**config.mk**
```make
export PLATFORM = ihp-sg13g2
export DESIGN_NAME = stack_call_ctrl_flat
export DESIGN_NICKNAME = d
export VERILOG_FILES = /design/src/rtl/stack_call_ctrl_pkg.sv /design/src/rtl/stack_call_ctrl_if.sv /design/src/rtl/stack_call_ctrl_fsm.sv /design/src/rtl/stack_call_ctrl.sv /design/src/flat_wrapper.sv
export SDC_FILE = /design/constraint.sdc
export NUM_CORES = 1
export LEC_CHECK = 0
export BUFFER_PORTS_ARGS = -buffer_cell sg13g2_buf_2
export CAP_MARGIN = 5
export CORE_MARGIN = 20
export CORE_UTILIZATION = 51
export CTS_CLUSTER_SIZE = 4
export DETAILED_ROUTE_END_ITERATION = 12
export MAX_ROUTING_LAYER = Metal4
export PLACE_DENSITY = 0.84
export SYNTH_ARGS = -nofsm -noshare
export SYNTH_HDL_FRONTEND = slang
export SYNTH_HIERARCHICAL = 1
export SYNTH_SLANG_ARGS = --single-unit
```
**constraint.sdc**
```tcl
create_clock -name clk -period 1.55 [get_ports clk]
set_clock_uncertainty 0.15 [all_clocks]
set_input_delay 0.31 -clock clk [delete_from_list [all_inputs] [get_ports clk]]
set_output_delay 0.31 -clock clk [all_outputs]
set_load 0.05 [all_outputs]
```
**src/rtl/stack_call_ctrl_pkg.sv**
```systemverilog
// Shared types for the call/return sequencer: command encodings, FSM states,
// and the bundle of stack control pulses.
// Pure declarations; no timing or flow control here.
package stack_ctrl_pkg;

  localparam int DW_DEF = 4;

  typedef enum logic [2:0] {
    OP_STEP = 3'd0,
    OP_CALL = 3'd1,
    OP_RET  = 3'd2,
    OP_PUSH = 3'd3,
    OP_POP  = 3'd4
  } op_e;

  typedef enum logic [2:0] {
    RST_HOLD,
    IDLE,
    PUSH,
    POP_DEC,
    POP_RD
  } state_e;

  // Control pulses towards the stack, registered as one bundle.
  typedef struct packed {
    logic rst;
    logic push;
    logic pop;
    logic we;
    logic re;
    logic mux_sel;
  } stk_ctl_t;

  // Unassigned encodings 5-7 behave as STEP.
  function automatic op_e decode_op(input logic [2:0] raw);
    op_e op;
    case (raw)
      3'd1:    op = OP_CALL;
      3'd2:    op = OP_RET;
      3'd3:    op = OP_PUSH;
      3'd4:    op = OP_POP;
      default: op = OP_STEP;
    endcase
    return op;
  endfunction

endpackage

```
**src/rtl/stack_call_ctrl_if.sv**
```systemverilog
// Command channel into the sequencer: strobe, opcode and argument.
// Accepted on a cycle where cmd_valid && cmd_ready; no queuing.
// Issuer must hold or re-present the command while cmd_ready is low.
// Ports: cmd_valid, cmd_op, cmd_arg (issuer -> sequencer), cmd_ready (back).
interface stack_call_ctrl_if #(
  parameter int DW = 4
);
  logic          cmd_valid;
  logic          cmd_ready;
  logic [2:0]    cmd_op;
  logic [DW-1:0] cmd_arg;

  modport master (output cmd_valid, output cmd_op, output cmd_arg, input cmd_ready);
  modport slave  (input cmd_valid, input cmd_op, input cmd_arg, output cmd_ready);
endinterface

```
**src/rtl/stack_call_ctrl_fsm.sv**
```systemverilog
// Sequencer FSM: accepts commands in IDLE and emits registered stack pulses.
// Latency: pulses appear the cycle after acceptance; PUSH 1 busy cycle, pops 2.
// Backpressure: cmd_ready is high only in IDLE; commands offered otherwise are ignored.
// Ports: cmd_valid/cmd_op in, cmd_ready out, stk_full/stk_empty in, ctl pulses
// out, ev_* single-cycle accept strobes and rd_done (last cycle of a pop) out.
module stack_ctrl_fsm
  import stack_ctrl_pkg::*;
(
  input  logic     clk,
  input  logic     rst_n,
  input  logic     cmd_valid,
  input  logic [2:0] cmd_op,
  input  logic     stk_full,
  input  logic     stk_empty,
  output logic     cmd_ready,
  output stk_ctl_t ctl,
  output logic     ev_step,
  output logic     ev_call,
  output logic     ev_push,
  output logic     ev_ret,
  output logic     ev_pop,
  output logic     ev_ovf,
  output logic     ev_udf,
  output logic     rd_done
);

  state_e   state, state_nxt;
  stk_ctl_t ctl_nxt;
  op_e      op;
  logic     accept, is_wr, is_rd;

  assign op        = decode_op(cmd_op);
  assign cmd_ready = (state == IDLE);
  assign accept    = cmd_valid && cmd_ready;
  assign is_wr     = (op == OP_CALL) || (op == OP_PUSH);
  assign is_rd     = (op == OP_RET)  || (op == OP_POP);

  // State register; pulse bundle is registered alongside so every stk_*
  // output comes straight from a flop. Reset holds the stack in reset.
  always_ff @(posedge clk or negedge rst_n) begin
    if (!rst_n) begin
      state <= RST_HOLD;
      ctl   <= '{rst: 1'b1, default: 1'b0};
    end else begin
      state <= state_nxt;
      ctl   <= ctl_nxt;
    end
  end

  always_comb begin
    state_nxt = state;
    case (state)
      RST_HOLD: state_nxt = IDLE;
      IDLE: begin
        if (accept && is_wr && !stk_full)  state_nxt = PUSH;
        if (accept && is_rd && !stk_empty) state_nxt = POP_DEC;
      end
      PUSH:    state_nxt = IDLE;
      POP_DEC: state_nxt = POP_RD;
      POP_RD:  state_nxt = IDLE;
      default: state_nxt = RST_HOLD;
    endcase
  end

  // Pulses for the upcoming cycle are decoded from the state being entered.
  always_comb begin
    ctl_nxt     = '0;
    ctl_nxt.rst = (state_nxt == RST_HOLD);
    case (state_nxt)
      PUSH: begin
        ctl_nxt.push    = 1'b1;
        ctl_nxt.we      = 1'b1;
        ctl_nxt.mux_sel = (op == OP_PUSH);
      end
      POP_DEC: ctl_nxt.pop = 1'b1;
      POP_RD:  ctl_nxt.re  = 1'b1;
      default: ;
    endcase
  end

  always_comb begin
    ev_step = accept && (op == OP_STEP);
    ev_call = accept && (op == OP_CALL) && !stk_full;
    ev_push = accept && (op == OP_PUSH) && !stk_full;
    ev_ret  = accept && (op == OP_RET)  && !stk_empty;
    ev_pop  = accept && (op == OP_POP)  && !stk_empty;
    ev_ovf  = accept && is_wr && stk_full;
    ev_udf  = accept && is_rd && stk_empty;
    rd_done = (state == POP_RD);
  end

endmodule

```
**src/rtl/stack_call_ctrl.sv**
```systemverilog
// Call/return sequencer driving a LIFO stack: holds the PC, pop data and sticky errors.
// Latency: STEP/CALL/PUSH 1 cycle, RET/POP 3 cycles to result (2 busy cycles).
// Backpressure: cmd.cmd_ready low while busy or in reset hold; no command queuing.
// Ports: clk, rst_n, cmd (command channel), err_clr; pc, pop_data/pop_valid,
// ovf/udf; stk_* controls and data towards the stack, stk_data_i/full/empty back.
module stack_call_ctrl
  import stack_ctrl_pkg::*;
#(
  parameter int DW    = DW_DEF,
  parameter int DEPTH = 16
) (
  input  logic          clk,
  input  logic          rst_n,
  stack_call_ctrl_if.slave cmd,
  input  logic          err_clr,
  output logic [DW-1:0] pc,
  output logic [DW-1:0] pop_data,
  output logic          pop_valid,
  output logic          ovf,
  output logic          udf,
  output logic          stk_reset,
  output logic          stk_push,
  output logic          stk_pop,
  output logic          stk_we,
  output logic          stk_re,
  output logic          stk_mux_sel,
  output logic [DW-1:0] stk_data_o,
  output logic [DW-1:0] stk_pc_o,
  input  logic [DW-1:0] stk_data_i,
  input  logic          stk_full,
  input  logic          stk_empty
);

  localparam int unsigned DEPTH_U = DEPTH;

  stk_ctl_t ctl;
  logic ev_step, ev_call, ev_push, ev_ret, ev_pop, ev_ovf, ev_udf, rd_done;
  logic ret_pend;  // distinguishes RET from POP during the read cycle

  stack_ctrl_fsm u_fsm (
    .clk       (clk),
    .rst_n     (rst_n),
    .cmd_valid (cmd.cmd_valid),
    .cmd_op    (cmd.cmd_op),
    .stk_full  (stk_full),
    .stk_empty (stk_empty),
    .cmd_ready (cmd.cmd_ready),
    .ctl       (ctl),
    .ev_step   (ev_step),
    .ev_call   (ev_call),
    .ev_push   (ev_push),
    .ev_ret    (ev_ret),
    .ev_pop    (ev_pop),
    .ev_ovf    (ev_ovf),
    .ev_udf    (ev_udf),
    .rd_done   (rd_done)
  );

  assign stk_reset   = ctl.rst;
  assign stk_push    = ctl.push;
  assign stk_pop     = ctl.pop;
  assign stk_we      = ctl.we;
  assign stk_re      = ctl.re;
  assign stk_mux_sel = ctl.mux_sel;

  always_ff @(posedge clk or negedge rst_n) begin
    if (!rst_n) begin
      pc         <= '0;
      pop_data   <= '0;
      pop_valid  <= 1'b0;
      ovf        <= 1'b0;
      udf        <= 1'b0;
      ret_pend   <= 1'b0;
      stk_data_o <= '0;
      stk_pc_o   <= '0;
    end else begin
      if (ev_step)          pc <= pc + 1'b1;
      if (ev_call)          pc <= cmd.cmd_arg;
      if (rd_done && ret_pend) pc <= stk_data_i;

      // Return address is the instruction after the CALL.
      if (ev_call) stk_pc_o   <= pc + 1'b1;
      if (ev_push) stk_data_o <= cmd.cmd_arg;

      if (ev_ret) ret_pend <= 1'b1;
      if (ev_pop) ret_pend <= 1'b0;

      pop_valid <= rd_done && !ret_pend;
      if (rd_done && !ret_pend) pop_data <= stk_data_i;

      // A new error beats a simultaneous clear.
      ovf <= ev_ovf || (ovf && !err_clr);
      udf <= ev_udf || (udf && !err_clr);
    end
  end

  // Shadow occupancy used only to sanity-check the pulse stream.
  int unsigned occ;
  always_ff @(posedge clk or negedge rst_n) begin
    if (!rst_n)                    occ <= 0;
    else if (stk_reset)            occ <= 0;
    else if (stk_push)             occ <= occ + 32'd1;
    else if (stk_pop && occ != 0)  occ <= occ - 32'd1;
  end

  assert property (@(posedge clk) disable iff (!rst_n)
    !(stk_push && stk_pop) && (!stk_we || stk_push) && (occ <= DEPTH_U));

endmodule

```
**src/flat_wrapper.sv**
```systemverilog
// flat-port wrapper written by rule: the top's interface ports become plain ports
module stack_call_ctrl_flat import stack_ctrl_pkg::*;
#(
  parameter int DW    = DW_DEF,
  parameter int DEPTH = 16
)
  (clk, rst_n, err_clr, pc, pop_data, pop_valid, ovf, udf, stk_reset, stk_push, stk_pop, stk_we, stk_re, stk_mux_sel, stk_data_o, stk_pc_o, stk_data_i, stk_full, stk_empty, cmd_cmd_valid, cmd_cmd_op, cmd_cmd_arg, cmd_cmd_ready);
  stack_call_ctrl_if #(.DW(DW)) cmd_i ();
  input  logic clk;
  input  logic rst_n;
  input  logic err_clr;
  output logic [DW-1:0] pc;
  output logic [DW-1:0] pop_data;
  output logic pop_valid;
  output logic ovf;
  output logic udf;
  output logic stk_reset;
  output logic stk_push;
  output logic stk_pop;
  output logic stk_we;
  output logic stk_re;
  output logic stk_mux_sel;
  output logic [DW-1:0] stk_data_o;
  output logic [DW-1:0] stk_pc_o;
  input  logic [DW-1:0] stk_data_i;
  input  logic stk_full;
  input  logic stk_empty;
  input wire logic [$bits(cmd_i.cmd_valid)-1:0] cmd_cmd_valid;
  input wire logic [$bits(cmd_i.cmd_op)-1:0] cmd_cmd_op;
  input wire logic [$bits(cmd_i.cmd_arg)-1:0] cmd_cmd_arg;
  output wire logic [$bits(cmd_i.cmd_ready)-1:0] cmd_cmd_ready;
  assign cmd_i.cmd_valid = cmd_cmd_valid;
  assign cmd_i.cmd_op = cmd_cmd_op;
  assign cmd_i.cmd_arg = cmd_cmd_arg;
  assign cmd_cmd_ready = cmd_i.cmd_ready;
  stack_call_ctrl #(.DW(DW), .DEPTH(DEPTH)) u_core (.clk(clk), .rst_n(rst_n), .cmd(cmd_i), .err_clr(err_clr), .pc(pc), .pop_data(pop_data), .pop_valid(pop_valid), .ovf(ovf), .udf(udf), .stk_reset(stk_reset), .stk_push(stk_push), .stk_pop(stk_pop), .stk_we(stk_we), .stk_re(stk_re), .stk_mux_sel(stk_mux_sel), .stk_data_o(stk_data_o), .stk_pc_o(stk_pc_o), .stk_data_i(stk_data_i), .stk_full(stk_full), .stk_empty(stk_empty));
endmodule
```
==> impl_metrics.xml, run 1 <==
<?xml version="1.0" encoding="UTF-8"?>
<metrics>
  <group name="floorplan">
    <metric name="std_cell_rows" unit="">17</metric>
    <metric name="area_enclosed_by_the_die_boundary" unit="sq mm">0.0115</metric>
    <metric name="floorplan.tapcells" unit="">0</metric>
    <metric name="ios" unit="">43</metric>
    <metric name="chipWidth" unit="um">107</metric>
    <metric name="design.core.area" unit="sq mm">0.00429</metric>
    <metric name="die_height" unit="um">107</metric>
    <metric name="start_util" unit="%">53.8</metric>
  </group>
  <group name="sta">
    <metric name="max_freq" unit="MHz">729</metric>
    <metric name="grt_setup_unrepaired" unit="">no</metric>
    <metric name="drv_fanout" unit="">0</metric>
    <metric name="max_slew_margin" unit="%">91.5</metric>
    <metric name="layout_min_cycle_time" unit="ps">1370</metric>
    <metric name="accumulated_negative_setup_slack" unit="ps">0</metric>
    <metric name="finalSetupViolCount" unit="">0</metric>
    <metric name="timing.final.max_slew_violations" unit="">0</metric>
    <metric name="worst_pin_slew" unit="ps">214</metric>
    <metric name="report.final.hold_viol_count" unit="">0</metric>
    <metric name="post-route-period-util" unit="%">88.5</metric>
  </group>
  <group name="grt">
    <metric name="grt_pass1_vias" unit="">993</metric>
    <metric name="grt_max_degree" unit="">9</metric>
    <metric name="antenna_found_initial" unit="">0</metric>
    <metric name="grt_first_pass_wirelength" unit="mm">6.62</metric>
    <metric name="globalRoute.totalOverflow" unit="">0</metric>
    <metric name="groute.usage.overall" unit="%">7.55</metric>
  </group>
  <group name="synthesis">
    <metric name="synthesis.area" unit="sq mm">0.00231</metric>
    <metric name="synthesized_flop_and_latch_total" unit="">27</metric>
    <metric name="netlist_instances" unit="">119</metric>
    <metric name="ys_types" unit="">28</metric>
    <metric name="syn-num-nets" unit="">136</metric>
    <metric name="yosysWarningCount" unit="">5</metric>
    <metric name="synth_area_per_cell" unit="sq um">19.4</metric>
    <metric name="synth.yosys.seq_area_share" unit="%">57.3</metric>
  </group>
  <group name="power">
    <metric name="internal_power" unit="W">0.00149</metric>
    <metric name="swShare" unit="%">32.0</metric>
    <metric name="switching_pwr" unit="W">0.000703</metric>
    <metric name="pwr-share-comb" unit="%">32.5</metric>
    <metric name="cellLeakagePower" unit="nW">108</metric>
    <metric name="pwr-share-seq" unit="%">58.2</metric>
    <metric name="clock_power_share" unit="%">9.3</metric>
    <metric name="cellPowerDensity" unit="mW/mm^2">791</metric>
    <metric name="ir_drop" unit="mV">2.42</metric>
  </group>
  <group name="critical_path">
    <metric name="timing.critical_path.from_type" unit="">flip-flop</metric>
    <metric name="critPathSlowestCell" unit="">sg13g2_dfrbpq_1</metric>
    <metric name="timing.rr.start" unit="">u_core/u_fsm/state[0]</metric>
    <metric name="critical_path_peak_fanout" unit="">8</metric>
    <metric name="r2r-end" unit="">u_core/stk_pc_o[2]</metric>
    <metric name="worst-endpoint-required" unit="ps">1480</metric>
    <metric name="setup.reg_to_reg.worst_slack" unit="ps">180</metric>
    <metric name="worst_r2r_path_depth" unit="">7</metric>
    <metric name="critical_path_class" unit="">reg -&gt; reg</metric>
    <metric name="timing.critical_path.arrival" unit="ps">1310</metric>
    <metric name="timing.critical_path.buf_inv" unit="">2</metric>
    <metric name="critPathMaxStageDelay" unit="ps">230</metric>
    <metric name="crit_chain" unit="">nor2b_2 &gt; nand3b_1 &gt; nor3_1 &gt; buf_2 &gt; buf_1 &gt; nor2_1 &gt; a21oi_1</metric>
    <metric name="path_delay_family" unit="">simple AND/OR/NAND/NOR gates</metric>
    <metric name="timing.critical_path.to_type" unit="">flip-flop</metric>
  </group>
  <group name="cts">
    <metric name="cts_root_buffer" unit="">sg13g2_buf_2</metric>
    <metric name="ctsHtreeMaxLevel" unit="">2</metric>
    <metric name="numCtsBuffers" unit="">5</metric>
    <metric name="clkSlewWorstSetupHoldPaths" unit="ps">70</metric>
    <metric name="clock-sinks" unit="">27</metric>
    <metric name="cts_tree" unit="">done</metric>
    <metric name="cts-root-to-sink-buffers" unit="">2</metric>
    <metric name="clkLatencyLatePin" unit="ps">200</metric>
  </group>
  <group name="cells_and_area">
    <metric name="filler_cell_count" unit="">228</metric>
    <metric name="nNetsFinal" unit="">192</metric>
    <metric name="post-route-util" unit="%">64.7</metric>
    <metric name="final_layout_size_suffix_gt1_share" unit="%">30.5</metric>
    <metric name="syn2layout_area_growth" unit="%">20.1</metric>
    <metric name="n_antenna_cell" unit="">0</metric>
    <metric name="area_of_all_placed_cells_without_fillers" unit="sq mm">0.00277</metric>
  </group>
  <group name="drt">
    <metric name="via_count" unit="">994</metric>
    <metric name="route.detailed.wl_per_inst" unit="um">25.0</metric>
    <metric name="detail_route.drc_violations" unit="">0</metric>
    <metric name="detail-route-antenna-nets" unit="">0</metric>
    <metric name="route.detailed.vias_per_inst" unit="">5.71</metric>
    <metric name="wl" unit="mm">4.35</metric>
    <metric name="drt-pass1-iter-count" unit="">4</metric>
    <metric name="drt_iter0_drc" unit="">41</metric>
  </group>
  <group name="placed_design">
    <metric name="placed_cell_area" unit="sq mm">0.00271</metric>
    <metric name="io_buffer_count" unit="">42</metric>
    <metric name="detailed_place_hpwl" unit="mm">3.58</metric>
    <metric name="finalWeightedCongestion" unit="">0.665</metric>
  </group>
  <group name="min_path">
    <metric name="min_delay_path_depth" unit="">2</metric>
    <metric name="hold-path-endpoint" unit="">u_core/pc[0]</metric>
    <metric name="min-delay-start" unit="">stk_data_i[0]</metric>
    <metric name="min_path_type" unit="">in -&gt; reg</metric>
  </group>
  <group name="run">
    <metric name="drv.max_cap_violation_count" unit="">0</metric>
  </group>
  <group name="status">
    <metric name="status" unit="">completed</metric>
  </group>
</metrics>
[how the worst max path moves through the flow]
stage                          start                 end  slack [ps]  cells past startpoint
6_report       u_core/u_fsm/state[0]  u_core/stk_pc_o[2]         180                      7
3_5_place_dp           cmd_cmd_op[0]  u_core/stk_pc_o[2]          40                      8
4_1_cts        u_core/u_fsm/state[0]  u_core/stk_pc_o[2]         130                      7
5_1_grt        u_core/u_fsm/state[0]        u_core/pc[2]          60                      7
3_3_place_gp           cmd_cmd_op[0]  u_core/stk_pc_o[3]         120                      8
2_1_floorplan          cmd_cmd_op[0]        u_core/pc[2]         180                      6
[cell usage after synthesis, drive strengths merged]
library cell,n,area [sq um]
inv,8,43.5
xor2,2,29.0
nand2b,3,32.7
buf,5,59.9
dfrbpq,27,1320
nand4,3,32.7
and3,1,12.7
o21ai,3,27.2
nor3,3,27.2
nand3,2,18.1
nor2b,4,39.9
a21oi,5,45.4
xnor2,5,72.6
a21o,3,38.1
nor4,3,54.4
a221oi,3,43.5
and2,2,18.1
mux2,9,163
nand2,8,58.1
or4,1,14.5
nand3b,2,25.4
or3,1,12.7
nor2,16,116
[power groups by stage]
stage          Sequential, W  Clock [W]  Combinational, W
4_1_cts              0.00128   0.000211          0.000719
3_3_place_gp         0.00129          0          0.000703
2_1_floorplan        0.00156          0          0.000247
3_5_place_dp         0.00130          0          0.000718
6_report             0.00128   0.000203          0.000714
5_1_grt              0.00129   0.000234          0.000755
[cell families (layout without fill, tap and decap cells)]
kind of cell    after synthesis  after routing  synth area share, %
compound gates               14             14                 6.68
xor+xnor                      7              7                 4.40
buf+inv                      13             68                 4.48
flops                        27             27                 57.3
mux                           9              9                 7.08
simple gates                 49             49                 20.0
[cells in the final DEF, fill, tap and decap left out, drive strengths merged, types with 2 or more instances in the layout]
master,instances
inv,9
nand2,8
and2,2
nand2b,3
nor2b,4
nand4,3
nor3,3
xnor2,5
a21o,3
nand3b,2
buf,59
dfrbpq,27
a21oi,5
mux2,9
nand3,2
nor4,3
xor2,2
nor2,16
o21ai,3
a221oi,3
[state kept, by name, indices dropped and copies added, names as in the netlist]
| signal | cells |
|---|---|
| u_core/stk_data_o | 4 |
| u_core/stk_pc_o | 4 |
| u_core/pc | 4 |
| u_core/pop_valid | 1 |
| u_core/udf | 1 |
| u_core/ovf | 1 |
| u_core/pop_data | 4 |
| u_core/ret_pend | 1 |
| u_core/u_fsm/ctl | 5 |
| u_core/u_fsm/state | 2 |
[routing by layer]
| layer | vias to the layer above | GRT usage [%] | wire, um |
|---|---|---|---|
| Metal4 | 0 | 0 | 46 |
| Metal5 | - | - | 0 |
| Metal3 | 14 | 8.33 | 1940 |
| Metal1 | 537 | - | - |
| Metal2 | 443 | 14.1 | 2370 |
[stage by stage]
| step | hold WS (ps) | setup WS [ps] | cells | total power [W] |
|---|---|---|---|---|
| after global placement | 135 | 124 | 167 | 0.00199 |
| after global routing | 128 | 58.8 | 174 | 0.00228 |
| after CTS | 144 | 125 | 173 | 0.00221 |
| after detailed placement | 142 | 36.1 | 167 | 0.00201 |
| after floorplan | 124 | 182 | 119 | 0.00180 |
| final | 150 | 178 | 174 | 0.00219 |
[cell type report]
class	instances	area (sq um)	share of cell area, %
clock inverter	1	5.44	0.196
multi-input combinational	79	885	31.9
clock buffer	5	45.4	1.64
timing repair buffer	54	470	17.0
sequential	27	1320	47.7
inverter	8	43.5	1.57
[timing repair]
item | CTS | global route
resized for setup | 0 | 2
setup endpoints to repair | 0 | 2
setup buffers | 0 | 1
hold buffers | 0 | 0
(Power assumes the default switching activity.)
==> inputs of run 2 (changes only) <==
--- a/config.mk
+++ b/config.mk
@@ -5,14 +5,17 @@
 export SDC_FILE = /design/constraint.sdc
 export NUM_CORES = 1
 export LEC_CHECK = 0
-export BUFFER_PORTS_ARGS = -buffer_cell sg13g2_buf_2
 export CAP_MARGIN = 5
+export CELL_PAD_IN_SITES_DETAIL_PLACEMENT = 0
+export CELL_PAD_IN_SITES_GLOBAL_PLACEMENT = 1
+export CORE_ASPECT_RATIO = 1.1
 export CORE_MARGIN = 20
-export CORE_UTILIZATION = 51
+export CORE_UTILIZATION = 48
 export CTS_CLUSTER_SIZE = 4
 export DETAILED_ROUTE_END_ITERATION = 12
+export DONT_BUFFER_PORTS = 1
 export MAX_ROUTING_LAYER = Metal4
-export PLACE_DENSITY = 0.84
+export PLACE_DENSITY = 0.83
 export SYNTH_ARGS = -nofsm -noshare
 export SYNTH_HDL_FRONTEND = slang
 export SYNTH_HIERARCHICAL = 1
==> run 2 against run 1 <==
  * Via count is 15% lower
  * Clock power about the same
  * Combinational power shrank 60%
  * Flip-flop and latch count stayed put
  * Register-to-register slack worse by 40 ps
  * Sequential share of layout area rose by 8.4 points
  * Routed wire length is 7.1% lower
  * Critical path depth decreased by 1
  * Utilization down 12 points
  * Non-clock buffer count decreased by 46
  * Power fell by 6.8%
  * Global-route usage is 0.37 points lower
  * Critical endpoint is now u_core/pc[1]
  * Highest routed layer unchanged
==> impl_metrics.xml, run 2 (synthesis results as in run 1) <==
<?xml version="1.0" encoding="UTF-8"?>
<metrics>
  <group name="drt">
    <metric name="drt_iter0_drc" unit="">51</metric>
    <metric name="route.detailed.wl_per_inst" unit="um">31.6</metric>
    <metric name="via_count" unit="">843</metric>
    <metric name="detail_route.drc_violations" unit="">0</metric>
    <metric name="drt-pass1-iter-count" unit="">4</metric>
    <metric name="detail-route-antenna-nets" unit="">0</metric>
    <metric name="route.detailed.vias_per_inst" unit="">6.59</metric>
    <metric name="wl" unit="mm">4.04</metric>
  </group>
  <group name="floorplan">
    <metric name="std_cell_rows" unit="">18</metric>
    <metric name="start_util" unit="%">51.6</metric>
    <metric name="die_height" unit="um">113</metric>
    <metric name="chipWidth" unit="um">106</metric>
    <metric name="ios" unit="">43</metric>
    <metric name="design.core.area" unit="sq mm">0.00447</metric>
    <metric name="floorplan.tapcells" unit="">0</metric>
    <metric name="area_enclosed_by_the_die_boundary" unit="sq mm">0.0120</metric>
  </group>
  <group name="run">
    <metric name="drv.max_cap_violation_count" unit="">0</metric>
  </group>
  <group name="critical_path">
    <metric name="critPathSlowestCell" unit="">sg13g2_dfrbpq_1</metric>
    <metric name="r2r-end" unit="">u_core/pc[1]</metric>
    <metric name="worst_r2r_path_depth" unit="">6</metric>
    <metric name="timing.critical_path.from_type" unit="">flip-flop</metric>
    <metric name="critical_path_class" unit="">reg -&gt; reg</metric>
    <metric name="timing.critical_path.to_type" unit="">flip-flop</metric>
    <metric name="setup.reg_to_reg.worst_slack" unit="ps">140</metric>
    <metric name="critical_path_peak_fanout" unit="">4</metric>
    <metric name="path_delay_family" unit="">simple AND/OR/NAND/NOR gates</metric>
    <metric name="worst-endpoint-required" unit="ps">1470</metric>
    <metric name="timing.rr.start" unit="">u_core/u_fsm/state[0]</metric>
    <metric name="timing.critical_path.buf_inv" unit="">0</metric>
    <metric name="critPathMaxStageDelay" unit="ps">230</metric>
    <metric name="timing.critical_path.arrival" unit="ps">1330</metric>
    <metric name="crit_chain" unit="">nor2b_2 &gt; nand3b_1 &gt; nor2_1 &gt; nand2_1 &gt; xor2_1 &gt; a221oi_1</metric>
  </group>
  <group name="power">
    <metric name="cellLeakagePower" unit="nW">143</metric>
    <metric name="ir_drop" unit="mV">3.21</metric>
    <metric name="cellPowerDensity" unit="mW/mm^2">867</metric>
  </group>
  <group name="status">
    <metric name="status" unit="">completed</metric>
  </group>
  <group name="placed_design">
    <metric name="placedCellCount" unit="">122</metric>
    <metric name="io_buffer_count" unit="">0</metric>
    <metric name="detailed_place_hpwl" unit="mm">3.26</metric>
    <metric name="finalWeightedCongestion" unit="">0.639</metric>
  </group>
  <group name="grt">
    <metric name="groute.usage.overall" unit="%">7.17</metric>
    <metric name="antenna_found_initial" unit="">0</metric>
    <metric name="globalRoute.totalOverflow" unit="">0</metric>
    <metric name="grt_first_pass_wirelength" unit="mm">6.30</metric>
    <metric name="grt_pass1_vias" unit="">875</metric>
    <metric name="grt_max_degree" unit="">28</metric>
  </group>
  <group name="sta">
    <metric name="finalSetupViolCount" unit="">0</metric>
    <metric name="final_worst_hold_slack" unit="ps">41.0</metric>
    <metric name="post-route-period-util" unit="%">91.3</metric>
    <metric name="worst_pin_slew" unit="ps">422</metric>
    <metric name="report.final.hold_viol_count" unit="">0</metric>
    <metric name="max_freq" unit="MHz">707</metric>
    <metric name="grt_setup_unrepaired" unit="">no</metric>
    <metric name="drv_fanout" unit="">0</metric>
    <metric name="max_slew_margin" unit="%">83.2</metric>
    <metric name="timing.final.max_slew_violations" unit="">0</metric>
    <metric name="accumulated_negative_setup_slack" unit="ps">0</metric>
    <metric name="layout_min_cycle_time" unit="ps">1410</metric>
  </group>
  <group name="cts">
    <metric name="cts_post_setup_buffers_inserted" unit="">0</metric>
    <metric name="cts_root_buffer" unit="">sg13g2_buf_2</metric>
    <metric name="numCtsBuffers" unit="">5</metric>
    <metric name="cts-root-to-sink-buffers" unit="">2</metric>
    <metric name="clkLatencyLatePin" unit="ps">210</metric>
    <metric name="cts_tree" unit="">done</metric>
    <metric name="post_cts_hold_buffer_count" unit="">0</metric>
    <metric name="clkSlewWorstSetupHoldPaths" unit="ps">70</metric>
    <metric name="clock-sinks" unit="">27</metric>
    <metric name="ctsHtreeMaxLevel" unit="">2</metric>
  </group>
  <group name="cells_and_area">
    <metric name="nNetsFinal" unit="">146</metric>
    <metric name="final_layout_size_suffix_gt1_share" unit="%">7.81</metric>
    <metric name="n_antenna_cell" unit="">0</metric>
    <metric name="mostFrequentLayoutCells" unit="">27 x sg13g2_dfrbpq_1, 16 x sg13g2_nor2_1, 9 x sg13g2_inv_1, 9 x sg13g2_mux2_1, 8 x sg13g2_nand2_1</metric>
    <metric name="final_cells" unit="">128</metric>
    <metric name="post-route-util" unit="%">52.7</metric>
    <metric name="largest_reg_flops" unit="">5</metric>
    <metric name="registers.top_by_ff_count" unit="">u_core/u_fsm/ctl</metric>
    <metric name="layout_commonest_cell" unit="">sg13g2_dfrbpq_1</metric>
    <metric name="syn2layout_area_growth" unit="%">2.20</metric>
    <metric name="filler_cell_count" unit="">246</metric>
  </group>
  <group name="min_path">
    <metric name="min_path_type" unit="">in -&gt; async</metric>
  </group>
</metrics>
## run 2: cell count changes in the layout (fill, tap and decap cells not counted), sizes merged
cell	before	now
buf	59	13
## run 2: repair_timing
action / 4_1_cts / 5_1_grt
gates resized for setup: 0 / 1
setup endpoints to repair: 0 / 1
endpoints found under the hold margin: 0 / 0
## run 2: how the worst max path moves through the flow
stage / from / end / slack (ps) / cells after the start
after floorplan: cmd_cmd_op[0] / u_core/pc[2] / 180 / 6
after global placement: cmd_cmd_op[0] / u_core/pc[2] / 80 / 7
after detailed placement: cmd_cmd_op[0] / u_core/pc[2] / 60 / 7
after CTS: u_core/u_fsm/state[0] / u_core/pc[2] / 140 / 7
after global routing: u_core/u_fsm/state[0] / u_core/stk_data_o[0] / 40 / 6
final: u_core/u_fsm/state[0] / u_core/pc[1] / 140 / 6
## run 2: per-stage QoR
step | worst slack [ps] | power [W] | instance area, sq um
floorplan | 182 | 0.00180 | 2310
global placement | 79.9 | 0.00186 | 2310
detailed placement | 62.7 | 0.00187 | 2310
CTS | 137 | 0.00206 | 2360
global route | 37.9 | 0.00214 | 2360
finish | 135 | 0.00204 | 2360
## run 2: worst reg2reg max path: stages (launching register included)
cell             delay [ps]
sg13g2_dfrbpq_1         230
sg13g2_nor2b_2          140
sg13g2_nand3b_1         140
sg13g2_nor2_1           200
sg13g2_nand2_1          120
sg13g2_xor2_1           120
sg13g2_a221oi_1         170
## run 2: final cells by class
cell class	count	area (sq um)	share of cell area, %
inverter	8	43.5	1.85
timing repair buffer	8	59.9	2.54
sequential	27	1320	56.1
clock inverter	1	5.44	0.231
multi-input combinational	79	882	37.4
clock buffer	5	45.4	1.92
## run 2: power by group
group	internal [W]	switching, W
Clock	0.0000668	0.000137
Combinational	0.000143	0.000146
Sequential	0.00118	0.000370
## run 2: layer usage
metal	track usage [%]	wire [um]
Metal5	-	0
Metal2	13.3	2200
Metal4	0	18
Metal3	7.99	1820
==> inputs of run 3 (changes only) <==
--- a/config.mk
+++ b/config.mk
@@ -5,17 +5,18 @@
 export SDC_FILE = /design/constraint.sdc
 export NUM_CORES = 1
 export LEC_CHECK = 0
+export ABC_AREA = 1
 export CAP_MARGIN = 5
 export CELL_PAD_IN_SITES_DETAIL_PLACEMENT = 0
 export CELL_PAD_IN_SITES_GLOBAL_PLACEMENT = 1
 export CORE_ASPECT_RATIO = 1.1
 export CORE_MARGIN = 20
-export CORE_UTILIZATION = 48
+export CORE_UTILIZATION = 46
 export CTS_CLUSTER_SIZE = 4
 export DETAILED_ROUTE_END_ITERATION = 12
 export DONT_BUFFER_PORTS = 1
 export MAX_ROUTING_LAYER = Metal4
-export PLACE_DENSITY = 0.83
+export PLACE_DENSITY = 0.82
 export SYNTH_ARGS = -nofsm -noshare
 export SYNTH_HDL_FRONTEND = slang
 export SYNTH_HIERARCHICAL = 1
==> run 3 against run 2 <==
  * Clock-buffer cell count rose by 2
  * Register-to-register slack hardly changed
  * Cell count increased by 14%
  * Hold slack got worse by 2.5 ps
  * Power up 10%
  * Maximum frequency rose by 0.67%
  * Final area fell by 0.85%
  * Non-clock buffer count shrank 1
  * Routed wire length decreased by 3.0%
  * First-iteration DRC count rose by 14%
  * Setup slack improved by 9.5 ps
  * Largest cell class unchanged
==> impl_metrics.xml, run 3 <==
<?xml version="1.0" encoding="UTF-8"?>
<metrics>
  <group name="critical_path">
    <metric name="timing.critical_path.arrival" unit="ps">1350</metric>
    <metric name="critPathMaxStageDelay" unit="ps">230</metric>
    <metric name="timing.critical_path.to_type" unit="">flip-flop</metric>
    <metric name="timing.critical_path.from_type" unit="">flip-flop</metric>
    <metric name="crit_chain" unit="">inv_4 &gt; nor3_2 &gt; nand4_1 &gt; buf_1 &gt; nor2_1 &gt; mux2_1</metric>
    <metric name="worst_r2r_path_depth" unit="">6</metric>
    <metric name="critical_path_peak_fanout" unit="">8</metric>
    <metric name="timing.rr.start" unit="">u_core/u_fsm/state[0]</metric>
    <metric name="r2r-end" unit="">u_core/stk_data_o[0]</metric>
    <metric name="setup.reg_to_reg.worst_slack" unit="ps">140</metric>
    <metric name="timing.critical_path.buf_inv" unit="">2</metric>
    <metric name="path_delay_family" unit="">simple AND/OR/NAND/NOR gates</metric>
    <metric name="worst-endpoint-required" unit="ps">1500</metric>
    <metric name="critPathSlowestCell" unit="">sg13g2_nor2_1</metric>
    <metric name="critical_path_class" unit="">reg -&gt; reg</metric>
  </group>
  <group name="synthesis">
    <metric name="yosys.cell_count.top_type" unit="">sg13g2_dfrbpq_1</metric>
    <metric name="synth.top_cell.area_share" unit="%">59.1</metric>
    <metric name="ys_types" unit="">22</metric>
    <metric name="ys_top_cells_by_count" unit="">27 x sg13g2_dfrbpq_1, 25 x sg13g2_inv_1, 16 x sg13g2_nand2_1</metric>
    <metric name="yosysWarningCount" unit="">5</metric>
    <metric name="post-synth-top-area-cell" unit="">sg13g2_dfrbpq_1</metric>
    <metric name="synthesis.area" unit="sq mm">0.00224</metric>
    <metric name="syn-num-nets" unit="">151</metric>
    <metric name="synthesized_flop_and_latch_total" unit="">27</metric>
    <metric name="synth_top_cells_by_area" unit="">sg13g2_dfrbpq_1 59%, sg13g2_inv_1 6.1%, sg13g2_nand2_1 5.2%</metric>
    <metric name="netlist_instances" unit="">134</metric>
    <metric name="ys_dominant_reg_cell" unit="">sg13g2_dfrbpq_1</metric>
    <metric name="synth.yosys.seq_area_share" unit="%">59.1</metric>
    <metric name="synth_area_per_cell" unit="sq um">16.7</metric>
  </group>
  <group name="power">
    <metric name="pwr-share-comb" unit="%">15.2</metric>
    <metric name="ir_drop" unit="mV">11.2</metric>
    <metric name="clock_power_share" unit="%">10.0</metric>
    <metric name="swShare" unit="%">35.0</metric>
    <metric name="switching_pwr" unit="W">0.000789</metric>
    <metric name="cellPowerDensity" unit="mW/mm^2">964</metric>
    <metric name="pwr-share-seq" unit="%">74.8</metric>
    <metric name="cellLeakagePower" unit="nW">144</metric>
    <metric name="internal_power" unit="W">0.00147</metric>
  </group>
  <group name="cells_and_area">
    <metric name="final_layout_size_suffix_gt1_share" unit="%">8.90</metric>
    <metric name="syn2layout_area_growth" unit="%">4.46</metric>
    <metric name="n_antenna_cell" unit="">0</metric>
    <metric name="filler_cell_count" unit="">261</metric>
    <metric name="registers.top_by_ff_count" unit="">u_core/u_fsm/ctl</metric>
    <metric name="nNetsFinal" unit="">162</metric>
    <metric name="mostFrequentLayoutCells" unit="">26 x sg13g2_inv_1, 26 x sg13g2_dfrbpq_1, 16 x sg13g2_nand2_1</metric>
    <metric name="largest_reg_flops" unit="">5</metric>
  </group>
  <group name="sta">
    <metric name="report.final.hold_viol_count" unit="">0</metric>
    <metric name="max_slew_margin" unit="%">83.5</metric>
    <metric name="timing.final.max_slew_violations" unit="">0</metric>
    <metric name="finalSetupViolCount" unit="">0</metric>
    <metric name="drv_fanout" unit="">0</metric>
    <metric name="post-route-period-util" unit="%">90.7</metric>
    <metric name="final_worst_hold_slack" unit="ps">38.5</metric>
    <metric name="grt_setup_unrepaired" unit="">no</metric>
    <metric name="max_freq" unit="MHz">711</metric>
    <metric name="layout_min_cycle_time" unit="ps">1410</metric>
    <metric name="accumulated_negative_setup_slack" unit="ps">0</metric>
    <metric name="worst_pin_slew" unit="ps">414</metric>
  </group>
  <group name="floorplan">
    <metric name="die_height" unit="um">113</metric>
    <metric name="design.core.area" unit="sq mm">0.00451</metric>
    <metric name="start_util" unit="%">49.7</metric>
    <metric name="chipWidth" unit="um">107</metric>
    <metric name="std_cell_rows" unit="">18</metric>
    <metric name="floorplan.tapcells" unit="">0</metric>
    <metric name="area_enclosed_by_the_die_boundary" unit="sq mm">0.0121</metric>
    <metric name="ios" unit="">43</metric>
  </group>
  <group name="cts">
    <metric name="clkSlewWorstSetupHoldPaths" unit="ps">80</metric>
    <metric name="ctsHtreeMaxLevel" unit="">2</metric>
    <metric name="clkLatencyLatePin" unit="ps">210</metric>
    <metric name="cts_resized" unit="">0</metric>
    <metric name="clock-sinks" unit="">27</metric>
    <metric name="cts_root_buffer" unit="">sg13g2_buf_2</metric>
    <metric name="cts_post_setup_buffers_inserted" unit="">0</metric>
    <metric name="cts-root-to-sink-buffers" unit="">2</metric>
    <metric name="post_cts_hold_buffer_count" unit="">0</metric>
    <metric name="cts_tree" unit="">done</metric>
    <metric name="numCtsBuffers" unit="">5</metric>
  </group>
  <group name="grt">
    <metric name="antenna_found_initial" unit="">0</metric>
    <metric name="grt_pass1_vias" unit="">881</metric>
    <metric name="groute.usage.overall" unit="%">6.75</metric>
    <metric name="globalRoute.totalOverflow" unit="">0</metric>
    <metric name="grt_max_degree" unit="">28</metric>
    <metric name="grt_first_pass_wirelength" unit="mm">6.06</metric>
  </group>
  <group name="drt">
    <metric name="detail-route-antenna-nets" unit="">0</metric>
    <metric name="drt_iter0_drc" unit="">58</metric>
    <metric name="route.detailed.vias_per_inst" unit="">5.86</metric>
    <metric name="via_count" unit="">855</metric>
    <metric name="wl" unit="mm">3.92</metric>
    <metric name="detail_route.drc_violations" unit="">0</metric>
    <metric name="route.detailed.wl_per_inst" unit="um">26.9</metric>
    <metric name="drt-pass1-iter-count" unit="">4</metric>
  </group>
  <group name="placed_design">
    <metric name="finalWeightedCongestion" unit="">0.670</metric>
    <metric name="io_buffer_count" unit="">0</metric>
    <metric name="detailed_place_hpwl" unit="mm">3.10</metric>
  </group>
  <group name="min_path">
    <metric name="min_path_type" unit="">in -&gt; async</metric>
  </group>
  <group name="status">
    <metric name="status" unit="">completed</metric>
  </group>
  <group name="run">
    <metric name="drv.max_cap_violation_count" unit="">0</metric>
  </group>
</metrics>
-- run 3: cell types whose count changed in the layout (fill, tap and decap cells not counted), sizes merged, moves of 6 or more --
cell	previous run	this run
nor2	16	10
o21ai	3	9
a21oi	5	11
nand2	8	18
inv	9	29
-- run 3: area by class of cell --
type	count	area (sq um)	share of cell area, %
clock buffers	7	59.9	2.56
clock inverters	1	5.44	0.233
inverters	28	161	6.90
multi-input cells	76	737	31.5
flip-flops and latches	27	1320	56.6
repair buffers	7	50.8	2.17
-- run 3: cells by family after synthesis --
logic type	count (synthesis)	share of synthesized area [%]
DFF	27	59.1
and+or+nand+nor	45	17.0
buffers and inverters	31	8.18
xor gates and xnor gates	2	1.30
muxes	5	4.05
AOI/OAI and AO/OA	24	10.4
-- run 3: layer usage --
layer	share of wire, %	routed length [um]	track usage (%)	vias to the layer above
Metal1	-	-	-	474
Metal2	49	1910	11.0	365
Metal3	51	1990	8.64	16
Metal4	0.66	26	0	0
Metal5	0	0	-	-
-- run 3: how the worst max path moves through the flow --
stage | start | end | slack (ps) | cells after the start
final | u_core/u_fsm/state[0] | u_core/stk_data_o[0] | 140 | 6
after global routing | u_core/u_fsm/state[0] | u_core/stk_pc_o[0] | 20 | 8
after CTS | u_core/u_fsm/state[0] | u_core/stk_pc_o[0] | 130 | 8
after detailed placement | cmd_cmd_op[0] | u_core/stk_data_o[0] | 120 | 6
after global placement | cmd_cmd_op[0] | u_core/stk_data_o[0] | 160 | 6
after floorplan | u_core/u_fsm/state[0] | u_core/stk_data_o[0] | -70 | 5
-- run 3: stage by stage --
step / area, sq um / std cells / total power [W] / setup slack [ps] / util, %
after floorplan: 2250 / 134 / 0.00195 / -74.8 / -
after global placement: 2270 / 138 / 0.00205 / 156 / 50.4
after detailed placement: 2270 / 138 / 0.00206 / 117 / 50.4
after CTS: 2340 / 146 / 0.00228 / 128 / 51.9
after global routing: 2340 / 146 / 0.00236 / 22.8 / 51.9
final: 2340 / 146 / 0.00226 / 145 / 51.9
-- run 3: power groups by stage --
stage / clock network, W / registers [W] / logic [W]
final: 0.000225 / 0.00169 / 0.000344
after global routing: 0.000259 / 0.00171 / 0.000388
after CTS: 0.000233 / 0.00170 / 0.000346
after detailed placement: 0 / 0.00171 / 0.000345
after global placement: 0 / 0.00171 / 0.000336
after floorplan: 0 / 0.00168 / 0.000264
